--- src/rtl/model_loader.sv ---
// model_loader: parses a LEN_LO/LEN_HI/payload/CHK byte stream, packs three payload
// bytes per 18-bit word and writes the words to model memory port A from address 0.
module model_loader #(
  parameter int MODEL_ADDR_WIDTH = 10,
  parameter int MODEL_DATA_WIDTH = 18,
  parameter int MODEL_LOC_SIZE   = 1024,
  parameter int TIMEOUT_CYCLES   = 1000000
) (
  input  logic                        clk,
  input  logic                        rst,
  input  logic                        start,
  input  logic [7:0]                  in_data,
  input  logic                        in_valid,
  output logic                        in_ready,
  output logic                        mm_ena,
  output logic                        mm_wea,
  output logic [MODEL_ADDR_WIDTH-1:0] mm_addra,
  output logic [MODEL_DATA_WIDTH-1:0] mm_dla,
  output logic                        busy,
  output logic                        done,
  output logic                        error,
  output logic [1:0]                  err_code,
  output logic [MODEL_ADDR_WIDTH:0]   words_written
);

  localparam int TMO_W = $clog2(TIMEOUT_CYCLES + 1);
  localparam int WC_W  = MODEL_ADDR_WIDTH + 1;

  typedef enum logic [3:0] {
    IDLE, LEN_LO, LEN_HI, B0, B1, B2, WRITE, CHK, FINISH
  } state_t;

  state_t                      state_q, state_d;
  logic [15:0]                 len_q, len_d;
  logic [7:0]                  b0_q, b0_d, b1_q, b1_d, sum_q, sum_d;
  logic [TMO_W-1:0]            tmo_q, tmo_d;
  logic [WC_W-1:0]             ww_q, ww_d;
  logic                        in_ready_q, in_ready_d;
  logic                        mm_ena_q, mm_ena_d, mm_wea_q, mm_wea_d;
  logic [MODEL_ADDR_WIDTH-1:0] mm_addra_q, mm_addra_d;
  logic [MODEL_DATA_WIDTH-1:0] mm_dla_q, mm_dla_d;
  logic                        busy_q, busy_d, done_q, done_d, error_q, error_d;
  logic [1:0]                  err_code_q, err_code_d;

  logic        xfer;
  logic        tmo_hit;
  logic [15:0] len_full;

  assign xfer     = in_valid && in_ready_q;
  assign len_full = {in_data, len_q[7:0]};
  assign tmo_hit  = in_ready_q && !xfer && (tmo_q == TMO_W'(TIMEOUT_CYCLES - 1));

  always_comb begin
    state_d    = state_q;
    len_d      = len_q;
    b0_d       = b0_q;
    b1_d       = b1_q;
    sum_d      = sum_q;
    ww_d       = ww_q;
    mm_addra_d = mm_addra_q;
    mm_dla_d   = mm_dla_q;
    error_d    = error_q;
    err_code_d = err_code_q;
    mm_ena_d   = 1'b0;
    mm_wea_d   = 1'b0;
    done_d     = 1'b0;
    // The idle counter only runs while a byte is being waited for.
    tmo_d      = (in_ready_q && !xfer) ? tmo_q + TMO_W'(1) : '0;

    case (state_q)
      IDLE: begin
        if (start) begin
          state_d    = LEN_LO;
          error_d    = 1'b0;
          err_code_d = 2'd0;
          ww_d       = '0;
          sum_d      = '0;
        end
      end
      LEN_LO: begin
        if (xfer) begin
          len_d   = {8'h00, in_data};
          state_d = LEN_HI;
        end
      end
      LEN_HI: begin
        if (xfer) begin
          len_d = len_full;
          if (len_full != 16'd0 && len_full <= 16'(MODEL_LOC_SIZE)) begin
            state_d = B0;
          end else begin
            state_d    = IDLE;
            error_d    = 1'b1;
            err_code_d = 2'd1;
          end
        end
      end
      B0: begin
        if (xfer) begin
          b0_d    = in_data;
          sum_d   = sum_q + in_data;
          state_d = B1;
        end
      end
      B1: begin
        if (xfer) begin
          b1_d    = in_data;
          sum_d   = sum_q + in_data;
          state_d = B2;
        end
      end
      B2: begin
        if (xfer) begin
          sum_d      = sum_q + in_data;
          mm_ena_d   = 1'b1;
          mm_wea_d   = 1'b1;
          mm_addra_d = ww_q[MODEL_ADDR_WIDTH-1:0];
          mm_dla_d   = MODEL_DATA_WIDTH'({in_data[1:0], b1_q, b0_q});
          state_d    = WRITE;
        end
      end
      WRITE: begin
        ww_d    = ww_q + WC_W'(1);
        state_d = ((16'(ww_q) + 16'd1) < len_q) ? B0 : CHK;
      end
      CHK: begin
        if (xfer) begin
          state_d = FINISH;
          if (in_data == sum_q) begin
            done_d = 1'b1;
          end else begin
            error_d    = 1'b1;
            err_code_d = 2'd2;
          end
        end
      end
      FINISH:  state_d = IDLE;
      default: state_d = IDLE;
    endcase

    if (tmo_hit) begin
      state_d    = IDLE;
      error_d    = 1'b1;
      err_code_d = 2'd3;
    end

    in_ready_d = state_d inside {LEN_LO, LEN_HI, B0, B1, B2, CHK};
    busy_d     = (state_d != IDLE);
  end

  always_ff @(posedge clk) begin
    if (rst) begin
      state_q    <= IDLE;
      len_q      <= '0;
      b0_q       <= '0;
      b1_q       <= '0;
      sum_q      <= '0;
      tmo_q      <= '0;
      ww_q       <= '0;
      in_ready_q <= 1'b0;
      mm_ena_q   <= 1'b0;
      mm_wea_q   <= 1'b0;
      mm_addra_q <= '0;
      mm_dla_q   <= '0;
      busy_q     <= 1'b0;
      done_q     <= 1'b0;
      error_q    <= 1'b0;
      err_code_q <= 2'd0;
    end else begin
      state_q    <= state_d;
      len_q      <= len_d;
      b0_q       <= b0_d;
      b1_q       <= b1_d;
      sum_q      <= sum_d;
      tmo_q      <= tmo_d;
      ww_q       <= ww_d;
      in_ready_q <= in_ready_d;
      mm_ena_q   <= mm_ena_d;
      mm_wea_q   <= mm_wea_d;
      mm_addra_q <= mm_addra_d;
      mm_dla_q   <= mm_dla_d;
      busy_q     <= busy_d;
      done_q     <= done_d;
      error_q    <= error_d;
      err_code_q <= err_code_d;
    end
  end

  assign in_ready      = in_ready_q;
  assign mm_ena        = mm_ena_q;
  assign mm_wea        = mm_wea_q;
  assign mm_addra      = mm_addra_q;
  assign mm_dla        = mm_dla_q;
  assign busy          = busy_q;
  assign done          = done_q;
  assign error         = error_q;
  assign err_code      = err_code_q;
  assign words_written = ww_q;

endmodule

--- config.mk ---
export PLATFORM = ihp-sg13g2
export DESIGN_NAME = model_loader
export DESIGN_NICKNAME = d
export VERILOG_FILES = /design/src/rtl/model_loader.sv
export SDC_FILE = /design/constraint.sdc
export NUM_CORES = 1
export LEC_CHECK = 0
export ABC_AREA = 1
export BUFFER_PORTS_ARGS = -buffer_cell sg13g2_buf_2
export CORE_MARGIN = 24
export CORE_UTILIZATION = 59
export DETAILED_ROUTE_END_ITERATION = 8
export PLACE_DENSITY = 0.92
export SLEW_MARGIN = 30
export SYNTH_ARGS = -nofsm -noshare
export SYNTH_HDL_FRONTEND = slang
export SYNTH_SLANG_ARGS = --single-unit
--- constraint.sdc ---
create_clock -name clk -period 1.9 [get_ports clk]
set_clock_uncertainty 0.1 [all_clocks]
set_input_delay 0.095 -clock clk [delete_from_list [all_inputs] [get_ports clk]]
set_output_delay 0.095 -clock clk [all_outputs]
set_load 0.02 [all_outputs]
--- ihp-sg13g2_excerpts/config.mk ---
# Some lines of ihp-sg13g2/config.mk
# A value set with ?= is a default, which the design's own settings replace.
export DONT_USE_CELLS += \
sg13g2_lgcp_1 \
sg13g2_sighold \
sg13g2_slgcp_1 \
sg13g2_dfrbp_2
export CORE_MARGIN ?= 17.5
export PLACE_DENSITY ?= 0.65
export MIN_ROUTING_LAYER    ?= Metal2
export MAX_ROUTING_LAYER    ?= Metal5
--- ihp-sg13g2_excerpts/tech.lef ---
# Some lines of ihp-sg13g2/lef/sg13g2_tech.lef
LAYER Metal2
  TYPE ROUTING ;
  DIRECTION VERTICAL ;
  PITCH 0.48 ;
  WIDTH 0.20 ;
END Metal2
LAYER Metal3
  TYPE ROUTING ;
  DIRECTION HORIZONTAL ;
  PITCH 0.42 ;
  WIDTH 0.20 ;
END Metal3
LAYER Metal4
  TYPE ROUTING ;
  DIRECTION VERTICAL ;
  PITCH 0.48 ;
  WIDTH 0.20 ;
END Metal4
LAYER Metal5
  TYPE ROUTING ;
  DIRECTION HORIZONTAL ;
  PITCH 0.42 ;
  WIDTH 0.20 ;
END Metal5
# Some lines of ihp-sg13g2/lef/sg13g2_stdcell.lef
SITE CoreSite
  CLASS CORE ;
  SIZE 0.48 BY 3.78 ;
END CoreSite
--- ihp-sg13g2_excerpts/setRC.tcl ---
# Some lines of ihp-sg13g2/setRC.tcl
# Resistance in kohm and capacitance in pF, per um of wire. Final timing uses extracted values instead.
set_layer_rc -layer Metal2 -resistance 2.53519E-03 -capacitance 1.69121E-04
set_layer_rc -layer Metal3 -resistance 1.54329E-03 -capacitance 1.82832E-04
set_layer_rc -layer Metal4 -resistance 6.31424E-04 -capacitance 1.66454E-04
set_layer_rc -layer Metal5 -resistance 6.84051E-04 -capacitance 8.57431E-05
set_wire_rc -signal -resistance 2.07259E-03 -capacitance 1.73072E-04
set_wire_rc -clock -resistance 2.48603E-03 -capacitance 1.44812E-04
--- ihp-sg13g2_excerpts/cells.lib ---
/* Excerpt of the cell library that the flow read, with its values unchanged. It holds, for a
   selection of cell families, the type with the most total area after synthesis (run 1). Some cells
   of the worst setup path after layout (run 1) are included. Some of that path's arcs have their
   delay table, in full. The other tables are samples, cut to their first index points. Everything
   else is left out. */
/* ihp-sg13g2/lib/sg13g2_stdcell_typ_1p20V_25C.lib */
library (sg13g2_stdcell_typ_1p20V_25C) {
  delay_model : table_lookup;
  capacitive_load_unit (1,pf);
  leakage_power_unit : "1pW";
  time_unit : "1ns";
  voltage_unit : "1V";
  nom_temperature : 25;
  nom_voltage : 1.2;
  operating_conditions (sg13g2_stdcell_typ_1p20V_25C) {
    process : 1;
    temperature : 25;
    voltage : 1.2;
  }
  power_lut_template (POWER_7x7ds1) {
    variable_1 : input_transition_time;
    variable_2 : total_output_net_capacitance;
  }
  lu_table_template (TIMING_DELAY_7x7ds1) {
    variable_1 : input_net_transition;
    variable_2 : total_output_net_capacitance;
  }
  power_lut_template (passive_POWER_7x1ds1) {
    variable_1 : input_transition_time;
  }
  cell (sg13g2_a21oi_1) {
    area : 9.072;
    cell_leakage_power : 114.477;
    pin (Y) {
      direction : "output";
      function : "!((A1*A2)+B1)";
      internal_power () {
        related_pin : "B1";
        rise_power (POWER_7x7ds1) {
          index_1 ("0.0186, 0.0966");
          index_2 ("0.001, 0.0234");
          values ( \
            "0.00220478, 0.00264468", \
            "0.00214634, 0.00240001" \
          );
        }
      }
    }
    pin (A1) {
      direction : "input";
      capacitance : 0.00301392;
      rise_capacitance : 0.00298592;
      fall_capacitance : 0.00304192;
    }
    pin (A2) {
      direction : "input";
      capacitance : 0.00304949;
      rise_capacitance : 0.00309582;
      fall_capacitance : 0.00300316;
    }
    pin (B1) {
      direction : "input";
      capacitance : 0.00287829;
      rise_capacitance : 0.0029488;
      fall_capacitance : 0.00280779;
    }
  }
  cell (sg13g2_dfrbpq_1) {
    area : 48.9888;
    cell_leakage_power : 510.516;
    pin (Q) {
      direction : "output";
      function : "IQ";
    }
    pin (CLK) {
      direction : "input";
      capacitance : 0.00276968;
      rise_capacitance : 0.00296935;
      fall_capacitance : 0.00253673;
      internal_power () {
        rise_power (passive_POWER_7x1ds1) {
          index_1 ("0.0186, 0.0966");
          values ( \
            "0.0110468, 0.0106605" \
          );
        }
      }
    }
    pin (D) {
      direction : "input";
      capacitance : 0.00141962;
      rise_capacitance : 0.00140953;
      fall_capacitance : 0.00142972;
    }
    pin (RESET_B) {
      direction : "input";
      capacitance : 0.00508666;
      rise_capacitance : 0.00509659;
      fall_capacitance : 0.00507838;
    }
    ff (IQ,IQN) {
      clear : "RESET_B'";
      clocked_on : "CLK";
      next_state : "D";
    }
  }
  cell (sg13g2_nand2_1) {
    area : 7.2576;
    cell_leakage_power : 81.2456;
    pin (Y) {
      direction : "output";
      function : "!(A*B)";
    }
    pin (A) {
      direction : "input";
      capacitance : 0.00288593;
      rise_capacitance : 0.00292764;
      fall_capacitance : 0.00284422;
    }
    pin (B) {
      direction : "input";
      capacitance : 0.00297812;
      rise_capacitance : 0.00309603;
      fall_capacitance : 0.0028602;
    }
  }
  cell (sg13g2_nand2_2) {
    area : 10.8864;
    pin (Y) {
      direction : "output";
      function : "!(A*B)";
      timing () {
        related_pin : "A";
        timing_sense : negative_unate;
        timing_type : combinational;
        cell_fall (TIMING_DELAY_7x7ds1) {
          index_1 ("0.0186, 0.0966, 0.174, 0.3294, 0.6408, 1.263, 2.5074");
          index_2 ("0.001, 0.0468, 0.078, 0.1296, 0.216, 0.36, 0.6");
          values ( \
            "0.027759, 0.128487, 0.194985, 0.3049, 0.488909, 0.795165, 1.30555", \
            "0.0486642, 0.169885, 0.237191, 0.347275, 0.531201, 0.837848, 1.34838", \
            "0.0604594, 0.205843, 0.277278, 0.388975, 0.572965, 0.879277, 1.39052", \
            "0.0763355, 0.262417, 0.345925, 0.467489, 0.655471, 0.962134, 1.4726", \
            "0.099341, 0.346731, 0.452737, 0.598365, 0.809961, 1.12933, 1.64114", \
            "0.131764, 0.467953, 0.607116, 0.796369, 1.05556, 1.42464, 1.97195", \
            "0.178595, 0.631576, 0.82412, 1.07624, 1.41814, 1.88283, 2.53313" \
          );
        }
      }
    }
    pin (A) {
      direction : "input";
      capacitance : 0.00559162;
      rise_capacitance : 0.00568422;
      fall_capacitance : 0.00549903;
    }
    pin (B) {
      direction : "input";
      capacitance : 0.00571313;
      rise_capacitance : 0.00595231;
      fall_capacitance : 0.00547395;
    }
  }
  cell (sg13g2_nor4_2) {
    area : 21.7728;
    pin (Y) {
      direction : "output";
      function : "!(A+B+C+D)";
      timing () {
        related_pin : "A";
        timing_sense : negative_unate;
        timing_type : combinational;
        cell_rise (TIMING_DELAY_7x7ds1) {
          index_1 ("0.0186, 0.0966, 0.174, 0.3294, 0.6408, 1.263, 2.5074");
          index_2 ("0.001, 0.0468, 0.078, 0.1296, 0.216, 0.36, 0.6");
          values ( \
            "0.111204, 0.386114, 0.570494, 0.875226, 1.38517, 2.23498, 3.65122", \
            "0.13666, 0.41212, 0.597162, 0.9026, 1.41326, 2.26325, 3.67965", \
            "0.153314, 0.431654, 0.616906, 0.92241, 1.43355, 2.28362, 3.69974", \
            "0.175937, 0.465974, 0.651832, 0.95763, 1.47227, 2.31937, 3.73643", \
            "0.202236, 0.523651, 0.715443, 1.02435, 1.53574, 2.3867, 3.80406", \
            "0.226634, 0.61119, 0.819002, 1.14323, 1.66535, 2.51877, 3.93516", \
            "0.251214, 0.738489, 0.981652, 1.3404, 1.89618, 2.77534, 4.20275" \
          );
        }
      }
    }
    pin (A) {
      direction : "input";
      capacitance : 0.00575888;
      rise_capacitance : 0.00569235;
      fall_capacitance : 0.0058254;
    }
    pin (B) {
      direction : "input";
      capacitance : 0.00571716;
      rise_capacitance : 0.00569981;
      fall_capacitance : 0.0057345;
    }
    pin (C) {
      direction : "input";
      capacitance : 0.00567206;
      rise_capacitance : 0.00570015;
      fall_capacitance : 0.00564397;
    }
    pin (D) {
      direction : "input";
      capacitance : 0.00553397;
      rise_capacitance : 0.00571868;
      fall_capacitance : 0.00534926;
    }
  }
  cell (sg13g2_o21ai_1) {
    area : 9.072;
    cell_leakage_power : 126.64;
    pin (Y) {
      direction : "output";
      function : "!((A1+A2)*B1)";
    }
    pin (A1) {
      direction : "input";
      capacitance : 0.00337155;
      rise_capacitance : 0.00346418;
      fall_capacitance : 0.00327892;
    }
    pin (A2) {
      direction : "input";
      capacitance : 0.0033406;
      rise_capacitance : 0.00352754;
      fall_capacitance : 0.00315366;
    }
    pin (B1) {
      direction : "input";
      capacitance : 0.00320963;
      rise_capacitance : 0.00329962;
      fall_capacitance : 0.00311964;
    }
  }
}
# The excerpt's cells in the synthesized netlist (run 1)
[synth_cell_usage]
columns = ["lib_cell", "n", "area_um2"]
rows = [
  ["dfrbpq_1", 110, 5388.8],
  ["a21oi_1", 93, 843.7],
  ["nand2_1", 114, 827.4],
  ["o21ai_1", 57, 517.1],
  ["nand2_2", 8, 87.1],
  ["nor4_2", 3, 65.3],
  ["types not in the excerpt (22)", 284, 2257.0],
  ["all cells", 669, 9986.3],
]

# Slew, load and delay along the final worst setup path (run 1)
# With extracted wires. A load is pins plus wire; the timer also models wire resistance, so a delay can differ from the table's value at that load.
[layout_path_start]
kind = "register -> register"
launch_clk_at_ns = 0.3346
[layout_arcs]
columns = ["lib_cell", "arc", "edge_in_out", "input_wire_delay_ns", "input_transition_ns", "fanout", "output_load_pF", "arc_delay_ns"]
rows = [
  ["dfrbpq_2", "CLK -> Q", "rise -> rise", 0.0000, 0.0363, 2, 0.0093, 0.1890],
  ["nand2_2", "B -> Y", "rise -> fall", 0.0001, 0.0335, 2, 0.0110, 0.0604],
  ["nor2b_2", "A -> Y", "fall -> rise", 0.0001, 0.0458, 3, 0.0155, 0.0824],
  ["nand2_2", "A -> Y", "rise -> fall", 0.0002, 0.0820, 2, 0.0093, 0.0661],
  ["nor2b_2", "A -> Y", "fall -> rise", 0.0000, 0.0490, 2, 0.0104, 0.0677],
  ["nand2_2", "B -> Y", "rise -> fall", 0.0001, 0.0629, 3, 0.0135, 0.0762],
  ["nor4_2", "B -> Y", "fall -> rise", 0.0002, 0.0556, 3, 0.0158, 0.2071],
  ["nand2_2", "B -> Y", "rise -> fall", 0.0002, 0.1871, 2, 0.0113, 0.1023],
  ["nor4_2", "A -> Y", "fall -> rise", 0.0002, 0.0620, 3, 0.0160, 0.2156],
  ["nand2_2", "B -> Y", "rise -> fall", 0.0002, 0.1896, 4, 0.0188, 0.1247],
  ["nor4_2", "A -> Y", "fall -> rise", 0.0001, 0.0838, 4, 0.0203, 0.2487],
  ["nand2_2", "B -> Y", "rise -> fall", 0.0003, 0.2232, 2, 0.0131, 0.1136],
  ["xnor2_1", "A -> Y", "fall -> rise", 0.0001, 0.0713, 1, 0.0096, 0.1251],
  ["and2_1", "A -> X", "rise -> rise", 0.0001, 0.1112, 1, 0.0030, 0.1087],
]
[layout_path_end]
t_arrival_ns = 2.1242
required_ns = 2.0218
slack_ns = -0.1024

==> metrics.txt, run 1 <==
Synth Instances=669; CP max stage delay=0.25 ns; Metal3 Routed Length=between 7000 and 8000 um; layout cell share with drive strength beyond 1=0.1094; post-route cell area=roughly 12000 sq um; aggregate global routing overflow=0; vias in the first global route=between 5000 and 6000; combinational power share=0.059; I/O Buffers=between 50 and 60; Seq pwr share=0.687; Syn Area/Cell=14.93 sq um; Tapcells=0; Hold WC Path Type=in2reg; Tcrit/Tclk final=1.054; Worst Setup SP=tmo_q[1]; Slew Viols, Final=0; Max Freq=499.4 MHz; Vias=between 5000 and 6000; drc violations=0; row count=33; arrival time worst endpoint=between 2 and 2.5 ns; CP most frequent cell=nand2_2; Internal=just under 4 mW; ys flop type=dfrbpq_1; register area share after synthesis=0.5396; PD cells=between 300 and 400 nW/um^2; Final Hold Viols=0; status=complete, but fails checks; Starting Density=0.6155; CTS tree=done; worst r2r path cells=13; Core Util, Final=0.7446; reg2reg setup slack=-0.10 ns; switching pwr=around 750 uW; WL per Instance=approximately 22 um; CP Launch Type=flip-flop; die extent in y=178.1 um; critical path type=reg2reg; DRT iter0 DRCs=between 300 and 400; CTS Buffer Depth=2; Final Worst Setup Slack=-0.1024 ns; antenna diode count=0; unrepaired setup endpoints after global routing=yes; non-filler instance count after layout=roughly 900; clock network fraction of total power=0.254; worst hold start=start; clock sink count=110; Post-Syn Area=between 9000 and 10000 sq um; router iterations before antenna repair=5; Crit. End Element=flip-flop; core outline area=16230 sq um; highest routed layer=Metal5; CP max stage cell=nor4_2; CP max FO=4; max-fanout violation count=1; Net Sw Frac=0.1610; CP Capture Point=tmo_q[19]; Setup violations, final=3; DP Wirelength=around 15000 um; leakage=between 300 and 400 nW; Yosys reg bits=110; Req. time, crit path=~2.0 ns; DIE AREA=around 32000 sq um; Tmin final=between 2 and 2.5 ns; Rel. slew slack=0.8582; RR Startpoint=tmo_q[1]; cts bufs inserted=17; io pins=59; Metal2 wire length=approximately 11000 um; Least-Margin Pin Slew=about 0.36 ns; Max VDD drop=about 0.0029 V; vias per cell=around 5.7; Synth cell types=28; largest net degree at the start of global routing=17; first-pass GRT wire length=31640 um; pre-CTS setup slack=about 0.044 ns; placed insts=between 800 and 900; P&R area growth vs syn=20.98%; GRT Util Overall=0.08530; routability cong.=~0.5; fillers=roughly 690; total wire length=between 15000 and 20000 um; Clock H-tree levels=4; Final ANT Viol Nets=0; clk slew on worst S/H paths=roughly 0.040 ns; Metal4 wire len=roughly 1100 um; Clock Latency Late Sink=0.34 ns; antenna violations before repair=0; chip width=178.1 um; Placed Area=11350 sq um; Reg-to-Reg End=tmo_q[19]; CTS Root Cell=buf_4; NumNets Final=908; violated checks=fanout limit, setup timing; Hold Slack=about 0.043 ns; Max-cap violations=0; synth warn=1; crit path cell chain=nand2_2 -> nor2b_2 -> nand2_2 -> nor2b_2 -> nand2_2 -> nor4_2 -> nand2_2 -> nor4_2 -> nand2_2 -> nor4_2 -> nand2_2 -> xnor2_1 -> and2_1
[what timing repair did]
action                                  4_1_cts  5_1_grt
resized for setup                             0        4
endpoints found under the setup margin        0        8
hold buffers                                 10        0
setup buffers                                 0       21
endpoints found under the hold margin        42        0
[layout make-up]
| cell class | instances | area, sq um | area share |
|---|---|---|---|
| clock buffers | 17 | 391.9 | 0.03244 |
| clock inverters | 2 | 10.89 | 0.0009010 |
| inverters | 87 | 473.6 | 0.03920 |
| multi-input cells | 437 | 3847 | 0.3184 |
| flip-flops and latches | 110 | 5394 | 0.4465 |
| tie cells | 110 | 798.3 | 0.06608 |
| repair buffers | 133 | 1167 | 0.09656 |
[layout by cell type, fill, tap and decap left out, drive strengths merged, types with 4 or more instances in the layout]
master,count
nand4,6
inv,89
nor3,25
buf,140
nor2b,6
nand3,35
dfrbpq,110
nand2b,4
o21ai,57
tiehi,110
dlygate4sd3,10
nor4,10
and2,6
a22oi,4
xor2,7
xnor2,6
nor2,54
a21oi,93
nand2,122
[through the flow]
step / TNS [ns] / power (mW)
3_5_place_dp: 0 / 3.478
4_1_cts: 0 / 4.659
2_1_floorplan: 0 / 3.403
5_1_grt: -0.5376 / 4.785
3_3_place_gp: 0 / 3.468
6_report: -0.1666 / 4.653
[registers in the layout (all words and copies together) (netlist names)]
signal,flops
mm_addra,10
err_code,2
state_q,4
len_q,16
b0_q,8
in_ready,1
mm_dla,18
mm_wea,1
busy,1
sum_q,8
b1_q,8
tmo_q,20
words_written,11
error,1
done,1
[critical path: cells and delay by family, from the launching register on]
kind,cells,cell delay [ns]
XOR/XNOR,1,0.13
flip-flops,1,0.19
AND/OR/NAND/NOR,12,1.48
[worst min path at each step]
stage                      endpoint  slack (ns)  depth (start not counted)
after floorplan           len_q[10]        0.11                          2
after global placement     tmo_q[0]        0.17                          1
after detailed placement   tmo_q[0]        0.18                          1
after CTS                     error        0.03                          7
after global routing          error        0.05                          7
final                         error        0.04                          7
[power by group through the flow]
stage	clock network, mW	logic, mW	registers (mW)
2_1_floorplan	0	0.168	3.24
3_3_place_gp	0	0.238	3.23
3_5_place_dp	0	0.246	3.23
4_1_cts	1.20	0.261	3.20
5_1_grt	1.28	0.305	3.20
6_report	1.18	0.273	3.20
[cells in the mapped netlist (7+ instances only)]
cell / number / area [sq um]
nand3_1: 35 / 317.5
nor3_1: 23 / 208.7
nor4_1: 7 / 76.20
o21ai_1: 57 / 517.1
buf_1: 30 / 217.7
nand2_1: 114 / 827.4
a21oi_1: 93 / 843.7
nor2_1: 53 / 384.7
inv_1: 87 / 473.6
xor2_1: 7 / 101.6
dfrbpq_1: 110 / 5389
nand2_2: 8 / 87.09
[cell families after synthesis]
| group | count (synthesis) | synth area share |
|---|---|---|
| buffers and inverters | 121 | 0.07486 |
| DFF | 110 | 0.5396 |
| and+or+nand+nor | 270 | 0.2253 |
| other | 1 | 0.0007268 |
| xor gates and xnor gates | 13 | 0.01890 |
| AOI/OAI and AO/OA | 154 | 0.1406 |
[routing by layer]
metal	vias to the layer above	global-route usage
Metal1	2608	-
Metal2	2273	0.2276
Metal3	224	0.1237
Metal4	7	0.002291
Metal5	-	0
No activity file was read; power rests on OpenSTA's default activity.
==> run 2, diff against run 1 <==
--- a/config.mk
+++ b/config.mk
@@ -15,3 +15,4 @@
 export SYNTH_ARGS = -nofsm -noshare
 export SYNTH_HDL_FRONTEND = slang
 export SYNTH_SLANG_ARGS = --single-unit
+export TNS_END_PERCENT = 1
==> run 2 against run 1 <==
The run still ends with fanout limit, setup timing unresolved; critical path depth unchanged; via count down 1.6%; non-clock buffer count down 5; largest cell class unchanged; highest routed layer unchanged.
==> metrics.txt, run 2 (synthesis results as in run 1) <==
Max Freq=approximately 500 MHz; worst hold start=start; GRT Util Overall=0.08530; vias per cell=5.646; cts bufs inserted=17; CTS Root Cell=buf_4; total wire length=about 20000 um; vias in the first global route=approximately 5100; Seq pwr share=0.687; clock network fraction of total power=0.254; P&R area growth vs syn=20.73%; Req. time, crit path=2.02 ns; CP max stage delay=approximately 0.25 ns; switching pwr=about 750 uW; antenna diode count=0; Hold WC Path Type=in2reg; Slew Viols, Final=0; violated checks=fanout limit, setup timing; Core Util, Final=0.7430; first-pass GRT wire length=31640 um; worst r2r path cells=13; DRT iter0 DRCs=about 430; CP most frequent cell=nand2_2; Tcrit/Tclk final=1.053; PD cells=between 300 and 400 nW/um^2; arrival time worst endpoint=~2.1 ns; DP Wirelength=about 15000 um; Max-cap violations=0; fillers=690; Starting Density=0.6155; die extent in y=roughly 180 um; router iterations before antenna repair=5; CP max stage cell=nor4_2; Tapcells=0; crit path cell chain=nand2_2 -> nor2b_2 -> nand2_2 -> nor2b_2 -> nand2_2 -> nor4_2 -> nand2_2 -> nor4_2 -> nand2_2 -> nor4_2 -> nand2_2 -> xnor2_1 -> and2_1; max reg flops=20; Crit. End Element=flip-flop; chip width=between 150 and 200 um; Clock H-tree levels=4; clk slew on worst S/H paths=0.04 ns; drc violations=0; unrepaired setup endpoints after global routing=yes; CTS tree=done; WL per Instance=22.08 um; I/O Buffers=58; CP max FO=4; critical path type=reg2reg; largest net degree at the start of global routing=17; Least-Margin Pin Slew=between 0.3 and 0.4 ns; Worst Setup SP=tmo_q[1]; routability cong.=between 0.4 and 0.5; layout cell share with drive strength beyond 1=0.1134; leakage=~330 nW; commonest cells after routing, fill and taps aside=nand2_1 (112), tiehi (110), dfrbpq_1 (106); Vias=between 5000 and 6000; row count=33; Tmin final=roughly 2.0 ns; status=complete, but fails checks; NumNets Final=903; Internal=3.903 mW; Reg-to-Reg End=tmo_q[19]; aggregate global routing overflow=0; pre-CTS setup slack=around 0.044 ns; Metal4 wire len=~960 um; RR Startpoint=tmo_q[1]; combinational power share=0.059; CTS Buffer Depth=2; Clock Latency Late Sink=~0.34 ns; max-fanout violation count=1; most common cell after layout, fill and taps aside=nand2_1; io pins=between 50 and 60; clock sink count=110; Rel. slew slack=0.8599; Final ANT Viol Nets=0; Net Sw Frac=0.1605; core outline area=between 15000 and 20000 sq um; Final Hold Viols=0; Max VDD drop=roughly 0.0031 V; Setup violations, final=3; CP Capture Point=tmo_q[19]; largest reg by FF count=tmo_q; Final Worst Setup Slack=-0.1016 ns; CP Launch Type=flip-flop; Metal2 wire length=10730 um; Metal3 Routed Length=roughly 8000 um; DIE AREA=between 30000 and 40000 sq um; reg2reg setup slack=-0.10 ns; antenna violations before repair=0
-- run 2: how the worst min path moves through the flow --
stage	endpoint	slack, ns	cells past startpoint
CTS	error	0.03	7
detailed placement	tmo_q[0]	0.18	1
global route	error	0.05	7
global placement	tmo_q[0]	0.17	1
floorplan	len_q[10]	0.11	2
finish	error	0.05	7
-- run 2: cell type report --
| cell class | instances | area, sq um | share of cell area |
|---|---|---|---|
| Timing Repair Buffer | 128 | 1129 | 0.09360 |
| Sequential cell | 110 | 5396 | 0.4476 |
| Inverter | 87 | 473.6 | 0.03928 |
| Clock buffer | 17 | 391.9 | 0.03251 |
| Clock inverter | 2 | 10.89 | 0.0009029 |
| Tie cell | 110 | 798.3 | 0.06622 |
| Multi-Input combinational cell | 437 | 3857 | 0.3199 |
-- run 2: through the flow --
stage	instances	hold slack, ns	power (mW)	cell area, sq um	setup TNS, ns
final	891	0.04522	4.650	12060	-0.1618
after global routing	891	0.05306	4.784	12060	-0.5689
after CTS	875	0.03153	4.659	11920	0
after detailed placement	846	0.1814	3.478	11350	0
after global placement	846	0.1674	3.468	11350	0
after floorplan	778	0.1089	3.403	10780	0
-- run 2: per-layer routing --
layer	vias up	global-route usage	share of wire
Metal5	-	0	0.0033
Metal4	7	0.002291	0.049
Metal3	196	0.1237	0.40
Metal2	2230	0.2276	0.55
Metal1	2598	-	-
-- run 2: repair_timing --
item | 4_1_cts | 5_1_grt
setup endpoints to repair | 0 | 8
hold buffers | 10 | 0
resized for setup | 0 | 8
setup buffers | 0 | 16
hold endpoints to repair | 42 | 0
-- run 2: worst max-delay path: cells and delay by family (launching register included) --
kind	cells	cell delay [ns]
simple gates	12	1.48
flops	1	0.19
xor+xnor	1	0.12
-- run 2: power groups by stage --
stage	sequential, mW	clock, mW	combinational [mW]
CTS	3.20	1.20	0.261
global placement	3.23	0	0.238
detailed placement	3.23	0	0.246
finish	3.20	1.18	0.273
global route	3.20	1.28	0.304
floorplan	3.24	0	0.168
==> run 3, diff against run 2 <==
--- a/config.mk
+++ b/config.mk
@@ -5,12 +5,11 @@
 export SDC_FILE = /design/constraint.sdc
 export NUM_CORES = 1
 export LEC_CHECK = 0
-export ABC_AREA = 1
 export BUFFER_PORTS_ARGS = -buffer_cell sg13g2_buf_2
 export CORE_MARGIN = 24
-export CORE_UTILIZATION = 59
+export CORE_UTILIZATION = 60
 export DETAILED_ROUTE_END_ITERATION = 8
-export PLACE_DENSITY = 0.92
+export PLACE_DENSITY = 0.93
 export SLEW_MARGIN = 30
 export SYNTH_ARGS = -nofsm -noshare
 export SYNTH_HDL_FRONTEND = slang
==> run 3 against run 2 <==
The flow finishes with violations (fanout limit); wire length up 3.4%; worst hold slack worse by 0.012 ns; cell count grew 4.0%; register-to-register slack improved by 0.26 ns; sequential power is essentially flat; non-clock buffer count decreased by 9; critical path type is now in2reg; critical endpoint is now in_ready; largest power group unchanged; highest routed layer is now Metal4.
==> metrics.txt, run 3 <==
status=complete, but fails checks; violated checks=fanout limit; Slew Viols, Final=0; max-fanout violation count=1; I/O Buffers=a little under 60; most frequent cell after synthesis=nand2_1; largest reg by FF count=tmo_q; post-route cell area=about 13000 sq um; clk slew on worst S/H paths=about 0.040 ns; row count=35; Core Util, Final=0.7150; Least-Margin Pin Slew=0.3795 ns; DIE AREA=about 34000 sq um; Clock H-tree levels=4; aggregate global routing overflow=0; DRT iter0 DRCs=362; CTS Buffer Depth=2; die extent in y=around 180 um; CP max FO=8; Placed Area=~12000 sq um; WL per Instance=between 20 and 25 um; register area share after synthesis=0.4896; chip width=about 180 um; layout cell share with drive strength beyond 1=0.08738; NumNets Final=~940; GRT Util Overall=0.08353; Tmin final=1.787 ns; CTS tree=done; largest net degree at the start of global routing=17; antenna diode count=0; Syn Area/Cell=about 15 sq um; CTS Root Cell=buf_4; Req. time, crit path=approximately 2 ns; leakage=~380 nW; core outline area=roughly 18000 sq um; synth warn=1; post-synth top area cell=dfrbpq_1; vias in the first global route=about 5300; drc violations=0; Clock Latency Late Sink=0.34 ns; Hold WC Path Type=in2reg; CP Launch Type=input pin; antenna violations before repair=0; Final Hold Viols=0; Max VDD drop=around 0.0055 V; Synth Instances=740; total wire length=approximately 20000 um; commonest cells after routing, fill and taps aside=nand2_1 (134), dfrbpq_1 (110), tiehi (110); Final ANT Viol Nets=0; clock sink count=110; Rel. slew slack=0.8486; Synth cell types=33; Max Freq=between 500 and 600 MHz; Max-cap violations=0; critical path type=in2reg; P&R area growth vs syn=16.34%; Tapcells=0; ys flop type=dfrbpq_1; unrepaired setup endpoints after global routing=yes; Vias=5403; router iterations before antenna repair=5; Yosys reg bits=110; area share of the largest cell type after synthesis=0.4896; max reg flops=20; Tcrit/Tclk final=0.9405; vias per cell=about 5.8; Starting Density=0.6146; Post-Syn Area=11010 sq um; arrival time worst endpoint=1.88 ns; most common cell after layout, fill and taps aside=nand2_1; Hold Slack=0.03363 ns; Area contributors post-synth=dfrbpq_1 (49%), nand2_1 (8.8%), a21oi_1 (7.7%); cts bufs inserted=17; io pins=59; routability cong.=just over 0.5; Setup violations, final=0; Crit. End Element=flip-flop; DP Wirelength=15640 um; PD cells=358.2 nW/um^2; first-pass GRT wire length=~33000 um; synth cell count leaders=nand2_1 (134), dfrbpq_1 (110), a21oi_1 (94), nor2_1 (69), buf_1 (57)
-- run 3: worst max-delay path, cell delays in order --
cell           delay (ns)
dlygate4sd3_1        0.36
buf_2                0.15
nor4_1               0.31
dlygate4sd3_1        0.49
nand4_1              0.16
nand4_1              0.10
a22oi_1              0.11
nor3_1               0.11
-- run 3: timing repair --
item                                    in CTS  in global routing
setup buffers                                0                  1
endpoints found under the setup margin       0                  8
hold buffers                                 8                  0
endpoints found under the hold margin       18                  0
gates resized for setup                      0                  1
-- run 3: metrics by stage --
step | worst slack [ns] | power [mW] | instances | TNS (ns)
global placement | 0.1845 | 3.418 | 899 | 0
finish | 0.1131 | 4.587 | 927 | 0
floorplan | 0.1442 | 3.363 | 849 | 0
detailed placement | 0.1155 | 3.423 | 899 | 0
global route | -0.02206 | 4.722 | 927 | -0.02206
CTS | 0.09472 | 4.606 | 926 | 0
-- run 3: routing by layer --
metal   track usage  up-vias  routed length (um)
Metal1            -     2840                   -
Metal5            0        -                   0
Metal2       0.2198     2417               10980
Metal3       0.1252      146                8700
Metal4            0        0                 674
-- run 3: final cells by class --
cell class / instances / area, sq um
clock buffers: 17 / 391.9
clock inverters: 2 / 10.89
fillers: 850 / 5104
inverters: 27 / 147.0
multi-input cells: 542 / 5019
flip-flops and latches: 110 / 5389
tie cells: 110 / 798.3
repair buffers: 119 / 1049
-- run 3: cell families (layout without fill, tap and decap cells) --
family,Yosys count,in the layout,share of synthesized area
compound gates,154,154,0.1384
flops,110,110,0.4896
simple gates,352,352,0.2687
other cells,1,110,0.0006594
mux,1,1,0.001649
xor+xnor,35,35,0.04616
buf+inv,87,165,0.05473
-- run 3: power breakdown --
part | internal (mW) | switching [mW]
combinational | 0.0794 | 0.159
clock | 0.639 | 0.541
sequential | 3.15 | 0.0161
-- run 3: final timing paths --
kind	from	to	slack [ns]	cells past startpoint
setup / recovery	in_data[4]	in_ready	0.11	8
hold / removal	in_data[3]	sum_q[3]	0.03	5
setup reg to reg	state_q[3]	done	0.16	7
hold reg to reg	b0_q[5]	mm_dla[5]	0.20	2
